===== src/rtl/regfile_pkg.sv =====
// Shared constants and arbiter state encoding for the
// register-file writeback arbiter.
package regfile_pkg;

  localparam int REG_AW = 5;
  localparam int REG_DW = 32;
  localparam logic [REG_AW-1:0] REG_ZERO = 5'd0;

  typedef enum logic {
    ARB_A_PRI   = 1'b0,
    ARB_B_FORCE = 1'b1
  } arb_state_e;

endpackage


===== src/rtl/wb_out_reg.sv =====
// Output register for the register-file write port.
// Ports: clk, rst_n, we/addr/data in; rf_we/rf_waddr/rf_wdata out.
module wb_out_reg
  import regfile_pkg::*;
#(
  parameter int AW = REG_AW,
  parameter int DW = REG_DW
) (
  input  logic          clk,
  input  logic          rst_n,
  input  logic          we,
  input  logic [AW-1:0] addr,
  input  logic [DW-1:0] data,
  output logic          rf_we,
  output logic [AW-1:0] rf_waddr,
  output logic [DW-1:0] rf_wdata
);

  always_ff @(posedge clk or negedge rst_n) begin
    if (!rst_n) begin
      rf_we    <= 1'b0;
      rf_waddr <= '0;
      rf_wdata <= '0;
    end else begin
      rf_we <= we;
      // address/data hold whenever no write is issued
      if (we) begin
        rf_waddr <= addr;
        rf_wdata <= data;
      end
    end
  end

endmodule


===== src/rtl/regfile_wb_arbiter.sv =====
// Arbitrates the single RF write port between WB stage (A, priority)
// and a long-latency unit (B) with a starvation guard forcing one B
// grant after STARVE_LIMIT refused cycles. Output is registered.
// Ports: clk, rst_n; a_valid/a_ready/a_addr/a_data;
// b_valid/b_ready/b_addr/b_data; rf_we/rf_waddr/rf_wdata; b_starved.
// Option: REGFILE_ZERO_DISCARD_EN drops writes to address 0.
module regfile_wb_arbiter
  import regfile_pkg::*;
#(
  parameter int STARVE_LIMIT = 4,
  parameter int AW = REG_AW,
  parameter int DW = REG_DW
) (
  input  logic          clk,
  input  logic          rst_n,
  input  logic          a_valid,
  output logic          a_ready,
  input  logic [AW-1:0] a_addr,
  input  logic [DW-1:0] a_data,
  input  logic          b_valid,
  output logic          b_ready,
  input  logic [AW-1:0] b_addr,
  input  logic [DW-1:0] b_data,
  output logic          rf_we,
  output logic [AW-1:0] rf_waddr,
  output logic [DW-1:0] rf_wdata,
  output logic          b_starved
);

  localparam logic [3:0] LIMIT = 4'(STARVE_LIMIT);

  arb_state_e state, state_nxt;
  logic [3:0] starve_cnt, cnt_nxt;
  logic a_xfer, b_xfer;
  logic we;
  logic [AW-1:0] addr;
  logic [DW-1:0] data;

  always_comb begin
    a_ready = 1'b0;
    b_ready = 1'b0;
    unique case (state)
      ARB_A_PRI: begin
        a_ready = a_valid;
        b_ready = b_valid && !a_valid;
      end
      ARB_B_FORCE: begin
        b_ready = b_valid;
        a_ready = a_valid && !b_valid;
      end
      default: ;
    endcase
  end

  assign a_xfer = a_valid && a_ready;
  assign b_xfer = b_valid && b_ready;

  always_comb begin
    cnt_nxt = 4'd0;
    if (b_valid && !b_ready)
      cnt_nxt = (starve_cnt == 4'hF) ? 4'hF
                                     : starve_cnt + 4'd1;
  end

  // B_FORCE lasts one cycle: B is either granted or has dropped
  always_comb begin
    state_nxt = state;
    unique case (state)
      ARB_A_PRI:
        if (cnt_nxt >= LIMIT) state_nxt = ARB_B_FORCE;
      ARB_B_FORCE:
        state_nxt = ARB_A_PRI;
      default: state_nxt = ARB_A_PRI;
    endcase
  end

  always_ff @(posedge clk or negedge rst_n) begin
    if (!rst_n) begin
      state      <= ARB_A_PRI;
      starve_cnt <= 4'd0;
    end else begin
      state      <= state_nxt;
      starve_cnt <= cnt_nxt;
    end
  end

  assign b_starved = (state == ARB_B_FORCE);

  always_comb begin
    addr = b_xfer ? b_addr : a_addr;
    data = b_xfer ? b_data : a_data;
`ifdef REGFILE_ZERO_DISCARD_EN
    we = (a_xfer || b_xfer) && (addr != AW'(REG_ZERO));
`else
    we = a_xfer || b_xfer;
`endif
  end

  wb_out_reg #(
    .AW(AW),
    .DW(DW)
  ) u_out (
    .clk     (clk),
    .rst_n   (rst_n),
    .we      (we),
    .addr    (addr),
    .data    (data),
    .rf_we   (rf_we),
    .rf_waddr(rf_waddr),
    .rf_wdata(rf_wdata)
  );

endmodule


===== config.mk =====
export PLATFORM = ihp-sg13g2
export DESIGN_NAME = regfile_wb_arbiter
export DESIGN_NICKNAME = d
export VERILOG_FILES = /design/src/rtl/regfile_pkg.sv /design/src/rtl/wb_out_reg.sv /design/src/rtl/regfile_wb_arbiter.sv
export SDC_FILE = /design/constraint.sdc
export NUM_CORES = 1
export LEC_CHECK = 0
export BUFFER_PORTS_ARGS = -buffer_cell sg13g2_buf_2
export CORE_MARGIN = 20
export CORE_UTILIZATION = 48
export CTS_BUF_LIST = sg13g2_buf_8
export DETAILED_ROUTE_END_ITERATION = 8
export PLACE_DENSITY = 0.83
export SLEW_MARGIN = 20
export SYNTH_ARGS = -nofsm -noshare
export SYNTH_HDL_FRONTEND = slang
export SYNTH_SLANG_ARGS = --single-unit
export TNS_END_PERCENT = 1

===== constraint.sdc =====
create_clock -name clk -period 1.1 [get_ports clk]
set_input_delay 0 -clock clk [delete_from_list [all_inputs] [get_ports clk]]
set_output_delay 0 -clock clk [all_outputs]
set_load 0.02 [all_outputs]

-- Word-level counts from Yosys, hierarchy flattened
Cells that the tools add are included.
- $add $sub $neg: 1
- order comparisons: 1
- eq/ne operators: 1
- muxes and demuxes: 8
- bitwise gates (word level): 1
- reduce and logical (&&, ||, !) cells: 9
- operators with widths (cell ; number):
    32-bit 2-to-1 mux ; 1
    4-bit 2-to-1 mux ; 2
    1-bit one-hot mux with 2 select lines ; 3
    1-bit logical AND ; 5
    5-bit 2-to-1 mux ; 1
    4-bit by 1-bit adder with 4-bit output (second input constant) ; 1
    4-bit == test (second input constant) ; 1
    4-bit by 3-bit greater-or-equal comparator with 1-bit output (second input constant) ; 1
    1-bit logical NOT ; 3
    1-bit logical OR ; 1
    1-bit 2-to-1 mux ; 1
    1-bit inverter ; 1
- register bits: 43
- input port bits: 78
- output and inout port bits: 41
- word-level logic and storage cells: 26

-- Longest topological paths before layout
Gate-level depths: netlist of run 1.
- word-level depth: 9
- mapped depth: 5
- mapped depth without buffers: 3

-- Modules after synthesis
A second synthesis of run 1 with hierarchy kept.
- cells, all modules: 146
- area, all modules: 3888.3 um^2
- by module, submodules not included (module ; instances ; cells an instance ; area each (um^2)):
    wb_out_reg ; 1 ; 79 ; 2727.0
    regfile_wb_arbiter ; 1 ; 67 ; 1161.2

-- Least setup slack after synthesis of run 1
OpenSTA, ideal clock, no wires.
- kind: register -> register
- from: register state (netlist: b_starved)
- to: register u_out.rf_wdata[10]
- setup time: 138 ps
- arrival time: 750 ps
- data required time: 962 ps
- setup slack: 212 ps
- stages on the path, launching flop included: 6
- path buffers: 2
- period minus slack after synthesis: 888 ps
- path through: dfrbpq_1 -> nor2b_2 -> nor2_1 -> buf_4 -> buf_8 -> a221oi_1
- word-level cells in the longest chain between the ends: 4
- elaborated cells between the ends (all ways): 7
- classes of those cells: 3 x mux; 1 x bitwise; 3 x reduce/logical
- ends and longest elaborated chain (element ; RTL line ; RTL):
    start, declared ; regfile_wb_arbiter.sv:32 ; arb_state_e state, state_nxt;
    start signal, assigned ; regfile_wb_arbiter.sv:82 ; state <= state_nxt;
    1-bit inverter ; regfile_wb_arbiter.sv:42 ; unique case (state)
    1-bit one-hot mux with 2 select lines ; regfile_wb_arbiter.sv:42 ;
    1-bit logical AND (on tied branches) ; regfile_wb_arbiter.sv:56, regfile_wb_arbiter.sv:55 ;
    32-bit 2-to-1 mux or 1-bit logical OR (tied branches) ; regfile_wb_arbiter.sv:91, regfile_wb_arbiter.sv:95 ;
    end signal, assigned ; wb_out_reg.sv:29 ; rf_wdata <= data;
    end, declared ; wb_out_reg.sv:16 ; output logic [DW-1:0] rf_wdata
Parallel ways exist; a longest one is shown, timed or not.
A chain may end at the register's enable or synchronous reset.

-- Worst setup path after layout of run 1
- from: register state (netlist: b_starved)
- to: register u_out.rf_waddr[0]
- word-level cells in the longest chain between the ends: 4
- elaborated cells between the ends (all ways): 7
- classes of those cells: 3 x mux; 1 x bitwise; 3 x reduce/logical
- ends and longest elaborated chain (element ; RTL line ; RTL):
    1-bit inverter ; regfile_wb_arbiter.sv:42 ;
    1-bit one-hot mux with 2 select lines ; regfile_wb_arbiter.sv:42 ;
    1-bit logical AND (on tied branches) ; regfile_wb_arbiter.sv:56, regfile_wb_arbiter.sv:55 ;
    5-bit 2-to-1 mux or 1-bit logical OR (tied branches) ; regfile_wb_arbiter.sv:90, regfile_wb_arbiter.sv:95 ;
    end signal, assigned ; wb_out_reg.sv:28 ; rf_waddr <= addr;
    end, declared ; wb_out_reg.sv:15 ; output logic [AW-1:0] rf_waddr,
Parallel ways exist; a longest one is shown, timed or not.

==> results of run 1 <==
==> kinds of logic (layout without fill, tap and decap cells) <==
group	count (synthesis)	after routing
AOI/OAI and AO/OA	53	53
DFF	43	43
buffers and inverters	79	246
and+or+nand+nor	59	59
==> critical path: cells and delay by family (launching register included) <==
family	cells	cell delay, ps
DFF	1	240
AOI/OAI and AO/OA	1	100
buffers and inverters	2	310
and+or+nand+nor	2	190
==> synthesized netlist by cell type <==
cell | count | area (µm²)
nand3_1 | 2 | 18.1
nor2b_1 | 8 | 72.6
buf_2 | 4 | 36.3
buf_8 | 2 | 47.2
a221oi_1 | 37 | 537
buf_1 | 4 | 29.0
nand2b_1 | 2 | 18.1
buf_4 | 1 | 14.5
a21oi_2 | 1 | 14.5
and2_1 | 8 | 72.6
o21ai_1 | 2 | 18.1
inv_1 | 68 | 370
nor2b_2 | 1 | 12.7
or2_1 | 1 | 9.07
nor3_1 | 3 | 27.2
nor2_1 | 32 | 232
a21oi_1 | 13 | 118
dfrbpq_1 | 43 | 2110
nand2_1 | 2 | 14.5
==> through the flow <==
stage,util (%),hold slack [ps],setup slack (ps)
2_1_floorplan,-,97.0,212
3_3_place_gp,67.3,175,201
3_5_place_dp,67.3,177,139
4_1_cts,73.9,0.294,139
5_1_grt,74.6,1.60,31.3
6_report,74.6,7.87,114
==> registers in the layout, summed over array words and instances (netlist names) <==
signal / count
starve_cnt: 4
u_out.rf_wdata: 32
u_out.rf_we: 1
u_out.rf_waddr: 5
b_starved: 1
==> where the power goes <==
group          switching (mW)  internal, mW  total (mW)
logic                   0.278         0.259       0.537
registers              0.0452          2.22        2.26
clock network           0.388         0.614        1.00
total                   0.712          3.09        3.80
==> routing by layer <==
metal | wire [µm] | share of wire (%) | up-vias
Metal2 | 5480 | 54 | 984
Metal3 | 4500 | 44 | 38
Metal5 | 0 | 0 | -
Metal4 | 215 | 2.1 | 0
Metal1 | - | - | 1137
==> area by class of cell <==
class	instances	area [µm²]
clock buffers	9	212
clock inverters	5	27.2
fillers	331	1870
inverters	68	370
multi-input cells	112	1160
flip-flops and latches	43	2110
repair buffers	164	1600
==> how the worst max path moves through the flow <==
stage,from,depth (start not counted),endpoint
finish,b_starved,5,u_out.rf_waddr[0]
detailed placement,b_starved,5,u_out.rf_wdata[4]
global route,b_starved,5,u_out.rf_waddr[0]
global placement,b_starved,5,u_out.rf_wdata[7]
floorplan,b_starved,5,u_out.rf_wdata[10]
CTS,b_starved,5,u_out.rf_waddr[0]
==> summary.md, run 1 <==
| Metric | Value |
|---|---|
| Run status | completed |
| Path type of the worst setup path | reg -> reg |
| # diodes | 0 |
| # hold bufs at CTS | 15 |
| Grt Metal4 use | 0.144% |
| Simple-gate share of the synthesized area | 12.7% |
| FP Rows | 22 |
| Most frequent cells in the layout | buf_2, inv_1, dfrbpq_1, a221oi_1, nor2_1 |
| Placed cell areas | a little under 5000 µm² |
| Total clock sinks | 43 |
| Core area | roughly 7300 µm² |
| Crit-path cells | nor2b_2 > nor2_1 > buf_2 > buf_2 > a221oi_1 |
| Metal2 usage | a little over a fifth |
| Final Critical Period | 986 ps |
| Placed instance count | 369 |
| Hold path depth | 3 |
| Layout net count | around 480 |
| PwrDens | ~700 nW/µm² |
| Final Cell Area | between 5000 and 6000 µm² |
| Worst-Margin Slew | approximately 190 ps |
| Tot Pwr | roughly 3.8 mW |
| Main combinational cell family by area after synthesis | compound AO/OA/AOI/OAI gates |
| Vias | between 2k and 2.5k |
| Worst path required time | 1130 ps |
| Io pins | between 100 and 150 |
| Die Y | approximately 130 µm |
| Mux share of post-synthesis cell area | 0% |
| Syn avg cell area | approximately 16 µm² |
| Later-pin clock latency in the skew report | 170 ps |
| Max-fanout violation count | 0 |
| Grt peak-use layer | Metal2 |
| CTS Root Cell | buf_8 |
| Share of cells above drive strength 1 | 34.2% |
| DPL Wire Length | 7970 µm |
| Worst r2r dst | u_out.rf_waddr[0] |
| Vias per inst | 5.38 |
| Largest net degree at the start of global routing | 9 |
| Synth cell types | 19 |
| Xor/xnor share of the synthesized area | 0% |
| WL per Instance | approximately 25 µm |
| Worst VDD drop | approximately 7.2 mV |
| CP Launch Type | flop |
| Hold WC Path Type | in -> reg |
| CTS clk-pin slew, worst paths | 30 ps |
| Slew headroom | a little over 90% |
| Compound-Gate Fraction of Synth Area | between 10% and 20% |
| Die footprint | about 17000 µm² |
| Syn_nets | 312 |
| Critical Path AT | about 1000 ps |
| 1st-pass router iterations | 4 |
| Final Max Slew Viols | 0 |
| Clk buf depth | 2 |
| Die Span X | between 100 and 150 µm |
| DR iter-0 viols | around 110 |
| CTS H-tree lvls | 3 |
| Postcts setup bufs | 0 |
| CTS tree | built |
| Final hold vios | 0 |
| Worst setup EP type | flop |
| Reg2Reg Depth | 5 |
| Grt total ovfl | 0 |
| Slowest CP cell | dfrbpq_1 |
| Leak | 160 nW |
| GRT Util Overall | between 8 and 9% |
| Worst Hold End | u_out.rf_wdata[1] |
| Max FO, Critical Path | 8 |
| Post-Layout Cell Count | roughly 400 |
| PostCTS Resize Cnt | 0 |
| Routing usage on Metal3 | 13.1% |
| Fin Setup TNS | 0 ps |
| Routed WL | between 10000 and 15000 µm |
| CP most frequent cell | buf_2 |
| Max frequency | slightly above 1000 MHz |
| Post-Syn Area | 3770 µm² |
| Port Buffers | approximately 120 |
| Vias in the first global route | between 2k and 2.5k |
| Synth Instances | around 230 |
| Hold_sp | b_data[1] |
| Max cap viols | 0 |
| ANT nets after route | 0 |
| Sequential area share after synthesis | roughly 56% |
| RePlAce Congestion | between 0.5 and 0.6 |
| Taps Inserted | 0 |
| Largest stage delay, worst path | between 200 and 250 ps |
| Commonest non-fill, non-tap cell in the layout | buf_2 |
| Final worst-path cycle share | roughly 90% |
| First-pass GRT wire length | 15000 µm |
| Final Skew | around 1.5 ps |
| Reg2Reg Launch Point | b_starved |
| Initial Util | ~51% |
| Number of synthesized register bits | 43 |
| Initial antenna violation count | 0 |
| Area Growth Syn to Fin | 45.4% |
| Ys Warns | 1 |
| Final setup fails | 0 |
| RSZ-0062 raised after global routing | false |
| R2r setup slk | 110 ps |
| Drc violations | 0 |
| Cts bufs inserted | 9 |
No activity file was read; power rests on OpenSTA's default activity.
==> run 2: changes to the inputs <==
CORE_UTILIZATION = 45   (was 48)
PLACE_DENSITY = 0.79   (was 0.83)
==> summary.md, run 2 (synthesis gave the netlist of run 1 again) <==
| Metric | Value |
|---|---|
| Max cap viols | 0 (unchanged) |
| Final Critical Period | 995 ps (+8.79 ps) |
| Commonest non-fill, non-tap cell in the layout | buf_2 |
| Initial antenna violation count | 0 (unchanged) |
| Fin Setup TNS | 0 ps (unchanged) |
| ANT nets after route | 0 (unchanged) |
| Hold WC Path Type | in -> reg |
| Port Buffers | 118 (unchanged) |
| GRT Util Overall | 8.13% (-0.31 points) |
| Final setup fails | 0 (unchanged) |
| # diodes | 0 (unchanged) |
| WL per Instance | 25.5 µm (+0.50%) |
| Max FFs per register | 32 (unchanged) |
| Slew headroom | 90.9% (-1.7 points) |
| Max frequency | 1010 MHz (-0.88%) |
| WHS | 6.86 ps (-1.01 ps) |
| Reg2Reg Depth | 5 (unchanged) |
| Worst-Margin Slew | 227 ps (+42.0 ps) |
| Worst VDD drop | 5.18 mV (-28%) |
| Core area | 7930 µm² (+8.0%) |
| Run status | completed |
| Vias | 2100 (-2.7%) |
| Io pins | 119 (unchanged) |
| Worst path required time | 1110 ps (-20 ps) |
| CTS Root Cell | buf_8 |
| RePlAce Congestion | 0.557 (-0.87%) |
| Final Skew | 2.55 ps (+1.01 ps) |
| 1st-pass router iterations | 4 (unchanged) |
| Final Max Slew Viols | 0 (unchanged) |
| Leak | 193 nW (+21%) |
| Taps Inserted | 0 (unchanged) |
| Placed instance count | 366 (-0.81%) |
| First-pass GRT wire length | 15400 µm (+2.6%) |
| Max-fanout violation count | 0 (unchanged) |
| Final hold vios | 0 (unchanged) |
| Vias in the first global route | 2166 (-3.2%) |
| Max FO, Critical Path | 8 (unchanged) |
| Die footprint | 17300 µm² (+4.6%) |
| Crit-path cells | nor2b_2 > nor2_1 > buf_2 > buf_2 > a221oi_1 |
| Layout net count | 474 (-0.42%) |
| PwrDens | 698 nW/µm² (+0.52%) |
| Later-pin clock latency in the skew report | 170 ps (about the same) |
| CTS clk-pin slew, worst paths | 30 ps (about the same) |
| Critical Path AT | 1010 ps (about the same) |
| Die Span X | 132 µm (+2.3%) |
| Routed WL | 10200 µm (unchanged) |
| Top Registers | u_out.rf_wdata: 32 flops, u_out.rf_waddr: 5 flops, starve_cnt: 4 flops |
| Cts bufs inserted | 9 (unchanged) |
| Share of cells above drive strength 1 | 34.1% (-0.079 points) |
| Drc violations | 0 (unchanged) |
| Initial Util | 47.5% (-3.8 points) |
| CP most frequent cell | buf_2 |
| DR iter-0 viols | 102 (-6.4%) |
| Largest net degree at the start of global routing | 9 (unchanged) |
| Final worst-path cycle share | 90.4% (+0.80 points) |
| CTS H-tree lvls | 3 (unchanged) |
| CP Launch Type | flop |
| Area Growth Syn to Fin | 45.3% (about the same) |
| Post-Layout Cell Count | 399 (-0.50%) |
| CTS tree | built |
| Most frequent cells in the layout | buf_2, inv_1, dfrbpq_1, a221oi_1, nor2_1 |
| Path type of the worst setup path | reg -> reg |
| Final worst-path setup slack | 105 ps (-8.79 ps) |
| FP Rows | 23 (+4.5%) |
| Largest stage delay, worst path | 220 ps (-20 ps) |
| Vias per inst | 5.26 (-2.2%) |
| RSZ-0062 raised after global routing | false |
| Worst setup EP type | flop |
| Clk buf depth | 2 (unchanged) |
| DPL Wire Length | 7970 µm (about the same) |
| Register with the most flip-flops | u_out.rf_wdata |
| Hold path depth | 3 (unchanged) |
| Grt total ovfl | 0 (unchanged) |
| Slowest CP cell | dfrbpq_1 |
| Total clock sinks | 43 (unchanged) |
| Tot Pwr | 3.82 mW (+0.49%) |
| Die Y | 132 µm (+2.3%) |
| Post-Place Worst Slack | 94.0 ps (-45.3 ps) |
[run 2: cell types whose count changed in the layout (fill, tap and decap cells not counted)]
cell,previous run,this run
dlygate4sd3_1,18,19
buf_1,20,18
buf_2,125,123
buf_4,0,1
[run 2: per-stage QoR]
step | util (%) | cell area [µm²]
after floorplan | - | 3770
after global placement | 62.1 | 4920
after detailed placement | 62.1 | 4920
after CTS | 68.8 | 5460
after global routing | 69.1 | 5480
final | 69.1 | 5480
[run 2: routing by layer]
| metal | GRT usage, % | wire [µm] |
|---|---|---|
| Metal2 | 21.9 | 5790 |
| Metal3 | 11.9 | 4230 |
| Metal4 | 0 | 172 |
| Metal5 | 0 | 0 |
[run 2: layout make-up]
cell class              count  area, µm²
clock inverters             5       27.2
fillers                   392       2450
flip-flops and latches     43       2110
inverters                  68        370
repair buffers            162       1590
multi-input cells         112       1160
clock buffers               9        212
[run 2: critical path: cells and delay by family (launching register included)]
kind / cells / cell delay (ps)
buf+inv: 2 / 270
compound gates: 1 / 180
flops: 1 / 220
simple gates: 2 / 180
[run 2: path summary, 6_finish.rpt]
check,startpoint,slack (ps),end
min in group asynchronous,rst_n,70,u_out.rf_wdata[25]
setup reg to reg,b_starved,110,u_out.rf_wdata[8]
hold reg to reg,u_out.rf_wdata[6],310,u_out.rf_wdata[6]
max in group asynchronous,rst_n,710,starve_cnt[0]
setup / recovery,b_starved,110,u_out.rf_wdata[8]
hold / removal,b_data[1],7,u_out.rf_wdata[1]
[run 2: report_power, final]
| part | switching [mW] | internal (mW) |
|---|---|---|
| clock network | 0.409 | 0.615 |
| registers | 0.0464 | 2.22 |
| logic | 0.274 | 0.259 |
[run 2: repair_timing]
item | in CTS | in global routing
setup buffers | 0 | 0
setup endpoints to repair | 0 | 3
hold buffers | 18 | 1
resized for setup | 0 | 2
hold endpoints to repair | 11 | 1
==> run 3: changes to the inputs <==
ABC_AREA = 1   (was unset)
PLACE_DENSITY = 0.76   (was 0.79)
SETUP_SLACK_MARGIN = 0.15   (was unset)
==> summary.md, run 3 <==
| Metric | Value |
|---|---|
| Cts bufs inserted | 9 (unchanged) |
| Initial antenna violation count | 0 (unchanged) |
| Top Registers | u_out.rf_wdata: 32 flops, u_out.rf_waddr: 5 flops, starve_cnt: 4 flops |
| Crit-path cells | inv_2 > nand2_2 > buf_2 > buf_1 > nand3_1 > nand3_1 |
| Fin Setup TNS | 0 ps (unchanged) |
| WL per Instance | 24.8 µm (-3.0%) |
| Io pins | 119 (unchanged) |
| Final worst-path setup slack | 210 ps (+105 ps) |
| Max FO, Critical Path | 8 (unchanged) |
| CP most frequent cell | nand3_1 |
| PwrDens | 701 nW/µm² (+0.47%) |
| Ys Warns | 1 (unchanged) |
| Fillers | 532 (+36%) |
| Port Buffers | 118 (unchanged) |
| DPL Wire Length | 8840 µm (+11%) |
| Vias | 2243 (+6.8%) |
| WHS | 26.4 ps (+19.5 ps) |
| CTS clk-pin slew, worst paths | 30 ps (about the same) |
| Reg2Reg Launch Point | b_starved |
| Final worst-path cycle share | 80.9% (-9.5 points) |
| Max FFs per register | 32 (unchanged) |
| CTS Root Cell | buf_8 |
| Hold WC Path Type | in -> reg |
| Layout net count | 503 (+6.1%) |
| Commonest cells in the netlist | nand2_1, nand3_1, dfrbpq_1 |
| # diodes | 0 (unchanged) |
| Post-Syn Area | 4260 µm² (+13%) |
| Critical Path AT | 940 ps (-70 ps) |
| First-pass GRT wire length | 16100 µm (+4.4%) |
| Syn avg cell area | 15.5 µm² (-3.8%) |
| CTS H-tree lvls | 3 (unchanged) |
| Worst setup EP type | flop |
| Sequential area share after synthesis | 49.4% (-6.5 points) |
| Top_reg_cell synth | dfrbpq_1 |
| Path type of the worst setup path | reg -> reg |
| Register with the most flip-flops | u_out.rf_wdata |
| Final Critical Period | 890 ps (-105 ps) |
| Commonest non-fill, non-tap cell in the layout | buf_2 |
| Drc violations | 0 (unchanged) |
| Yosys top cell by area | dfrbpq_1 |
| FP Rows | 25 (+8.7%) |
| ANT nets after route | 0 (unchanged) |
| Tot Pwr | 3.89 mW (+1.7%) |
| Synth cell types | 17 (-2) |
| RSZ-0062 raised after global routing | true |
| CP Launch Type | flop |
| Run status | completed |
| Worst-Margin Slew | 246 ps (+18.5 ps) |
| Initial Util | 46.5% (-1.0 points) |
| DR iter-0 viols | 98 (-3.9%) |
| Post-Place Worst Slack | 210 ps (+116 ps) |
| Clk buf depth | 2 (unchanged) |
| 1st-pass router iterations | 4 (unchanged) |
| Hold_sp | b_data[23] |
| Area Growth Syn to Fin | 30.1% |
| Core area | 9160 µm² (+16%) |
| Synth Instances | 275 (+18%) |
| Max cap viols | 0 (unchanged) |
| Share of cells above drive strength 1 | 32.5% (-1.6 points) |
| Top-count cell post-synth | nand2_1 |
| Taps Inserted | 0 (unchanged) |
| Slew headroom | 90.2% (-0.74 points) |
| Die footprint | 18900 µm² (+9.0%) |
| Final Skew | 2.35 ps (-0.202 ps) |
| Largest stage delay, worst path | 200 ps (-20 ps) |
| Post-synth top area share | 49.4% (-6.5 points) |
| Grt total ovfl | 0 (unchanged) |
| Worst path required time | 1150 ps (+40 ps) |
| Syn_nets | 353 (+13%) |
| CTS tree | built |
| GRT Util Overall | 7.65% (-0.48 points) |
| Slowest CP cell | dfrbpq_1 |
| Total clock sinks | 43 (unchanged) |
| Die Span X | 137 µm (+4.4%) |
| Number of synthesized register bits | 43 (unchanged) |
| Area of the multi-input gates | 1700 µm² (+46%) |
| Final setup fails | 0 (unchanged) |
| Vias per inst | 5.24 (-0.43%) |
| Max-fanout violation count | 0 (unchanged) |
| Die Y | 137 µm (+4.4%) |
| Leak | 257 nW (+33%) |
| Most frequent cells in the layout | buf_2, nand2_1, nand3_1, dfrbpq_1, nor2b_1 |
| Final Max Slew Viols | 0 (unchanged) |
| RePlAce Congestion | 0.556 (about the same) |
| Crit. Startpoint | b_starved |
| Final hold vios | 0 (unchanged) |
| FF+latch area | 2110 µm² (unchanged) |
| Dominant cells by area after synthesis | dfrbpq_1, nand3_1, nand2_1, nor2b_1, buf_8 |
| Routed WL | 10600 µm (+4.0%) |
| Largest net degree at the start of global routing | 9 (unchanged) |
| Vias in the first global route | 2387 (+10%) |
| Max frequency | 1120 MHz (+12%) |
| Worst VDD drop | 7.98 mV (+54%) |
| Later-pin clock latency in the skew report | 170 ps (about the same) |
-- run 3: cell count changes after synthesis, sizes merged --
cell,before,now
and2,8,1
buf,11,20
or2,1,0
nor2b,9,37
xor2,0,1
nor3,3,1
nand3,2,77
nor2,32,5
a21oi,14,0
a221oi,37,0
nand2b,2,0
o21ai,2,1
nand2,2,80
inv,68,9
-- run 3: worst paths after layout --
kind                                            to  slack (ps)  depth (start not counted)
worst max register to register  u_out.rf_wdata[13]         210                          6
worst min register to register   u_out.rf_wdata[7]         320                          2
min in group asynchronous       u_out.rf_wdata[18]          90                          1
worst min-delay path            u_out.rf_wdata[23]          30                          3
worst max-delay path            u_out.rf_wdata[13]         210                          6
max in group asynchronous        u_out.rf_wdata[3]         700                          2
-- run 3: power by group --
group | switching, mW | internal (mW)
combinational | 0.301 | 0.262
clock | 0.404 | 0.615
sequential | 0.0475 | 2.26
-- run 3: logic make-up after synthesis --
| logic type | count (synthesis) | synth area share [%] |
|---|---|---|
| simple gates | 201 | 39.4 |
| buf+inv | 29 | 10.6 |
| compound gates | 1 | 0.213 |
| flops | 43 | 49.4 |
| xor+xnor | 1 | 0.341 |
-- run 3: per-stage QoR --
| stage | util (%) | instances | area [µm²] |
|---|---|---|---|
| floorplan | - | 275 | 4260 |
| global placement | 57.9 | 414 | 5300 |
| detailed placement | 57.9 | 414 | 5300 |
| CTS | 60.5 | 428 | 5540 |
| global route | 60.5 | 428 | 5540 |
| finish | 60.5 | 428 | 5540 |
-- run 3: area by class of cell --
class | count | area share, %
Sequential cell | 43 | 38.0
Multi-Input combinational cell | 203 | 30.7
Timing Repair Buffer | 159 | 26.0
Clock buffer | 9 | 3.83
Inverter | 9 | 0.917
Clock inverter | 5 | 0.491
-- run 3: critical path: cells and delay by family (launching register included) --
family                 cells  cell delay [ps]
buffers and inverters      3              340
and+or+nand+nor            3              220
DFF                        1              200
-- run 3: repair_timing --
action,in CTS,in global routing
setup endpoints to repair,0,5
hold buffers,0,0
gates resized for setup,0,0
setup buffers,0,0
-- run 3: routing by layer --
metal,up-vias,GRT usage (%),routed length (µm)
Metal1,1226,-,-
Metal2,999,20.1,6170
Metal3,18,11.6,4390
Metal4,0,0,45
Metal5,-,0,0
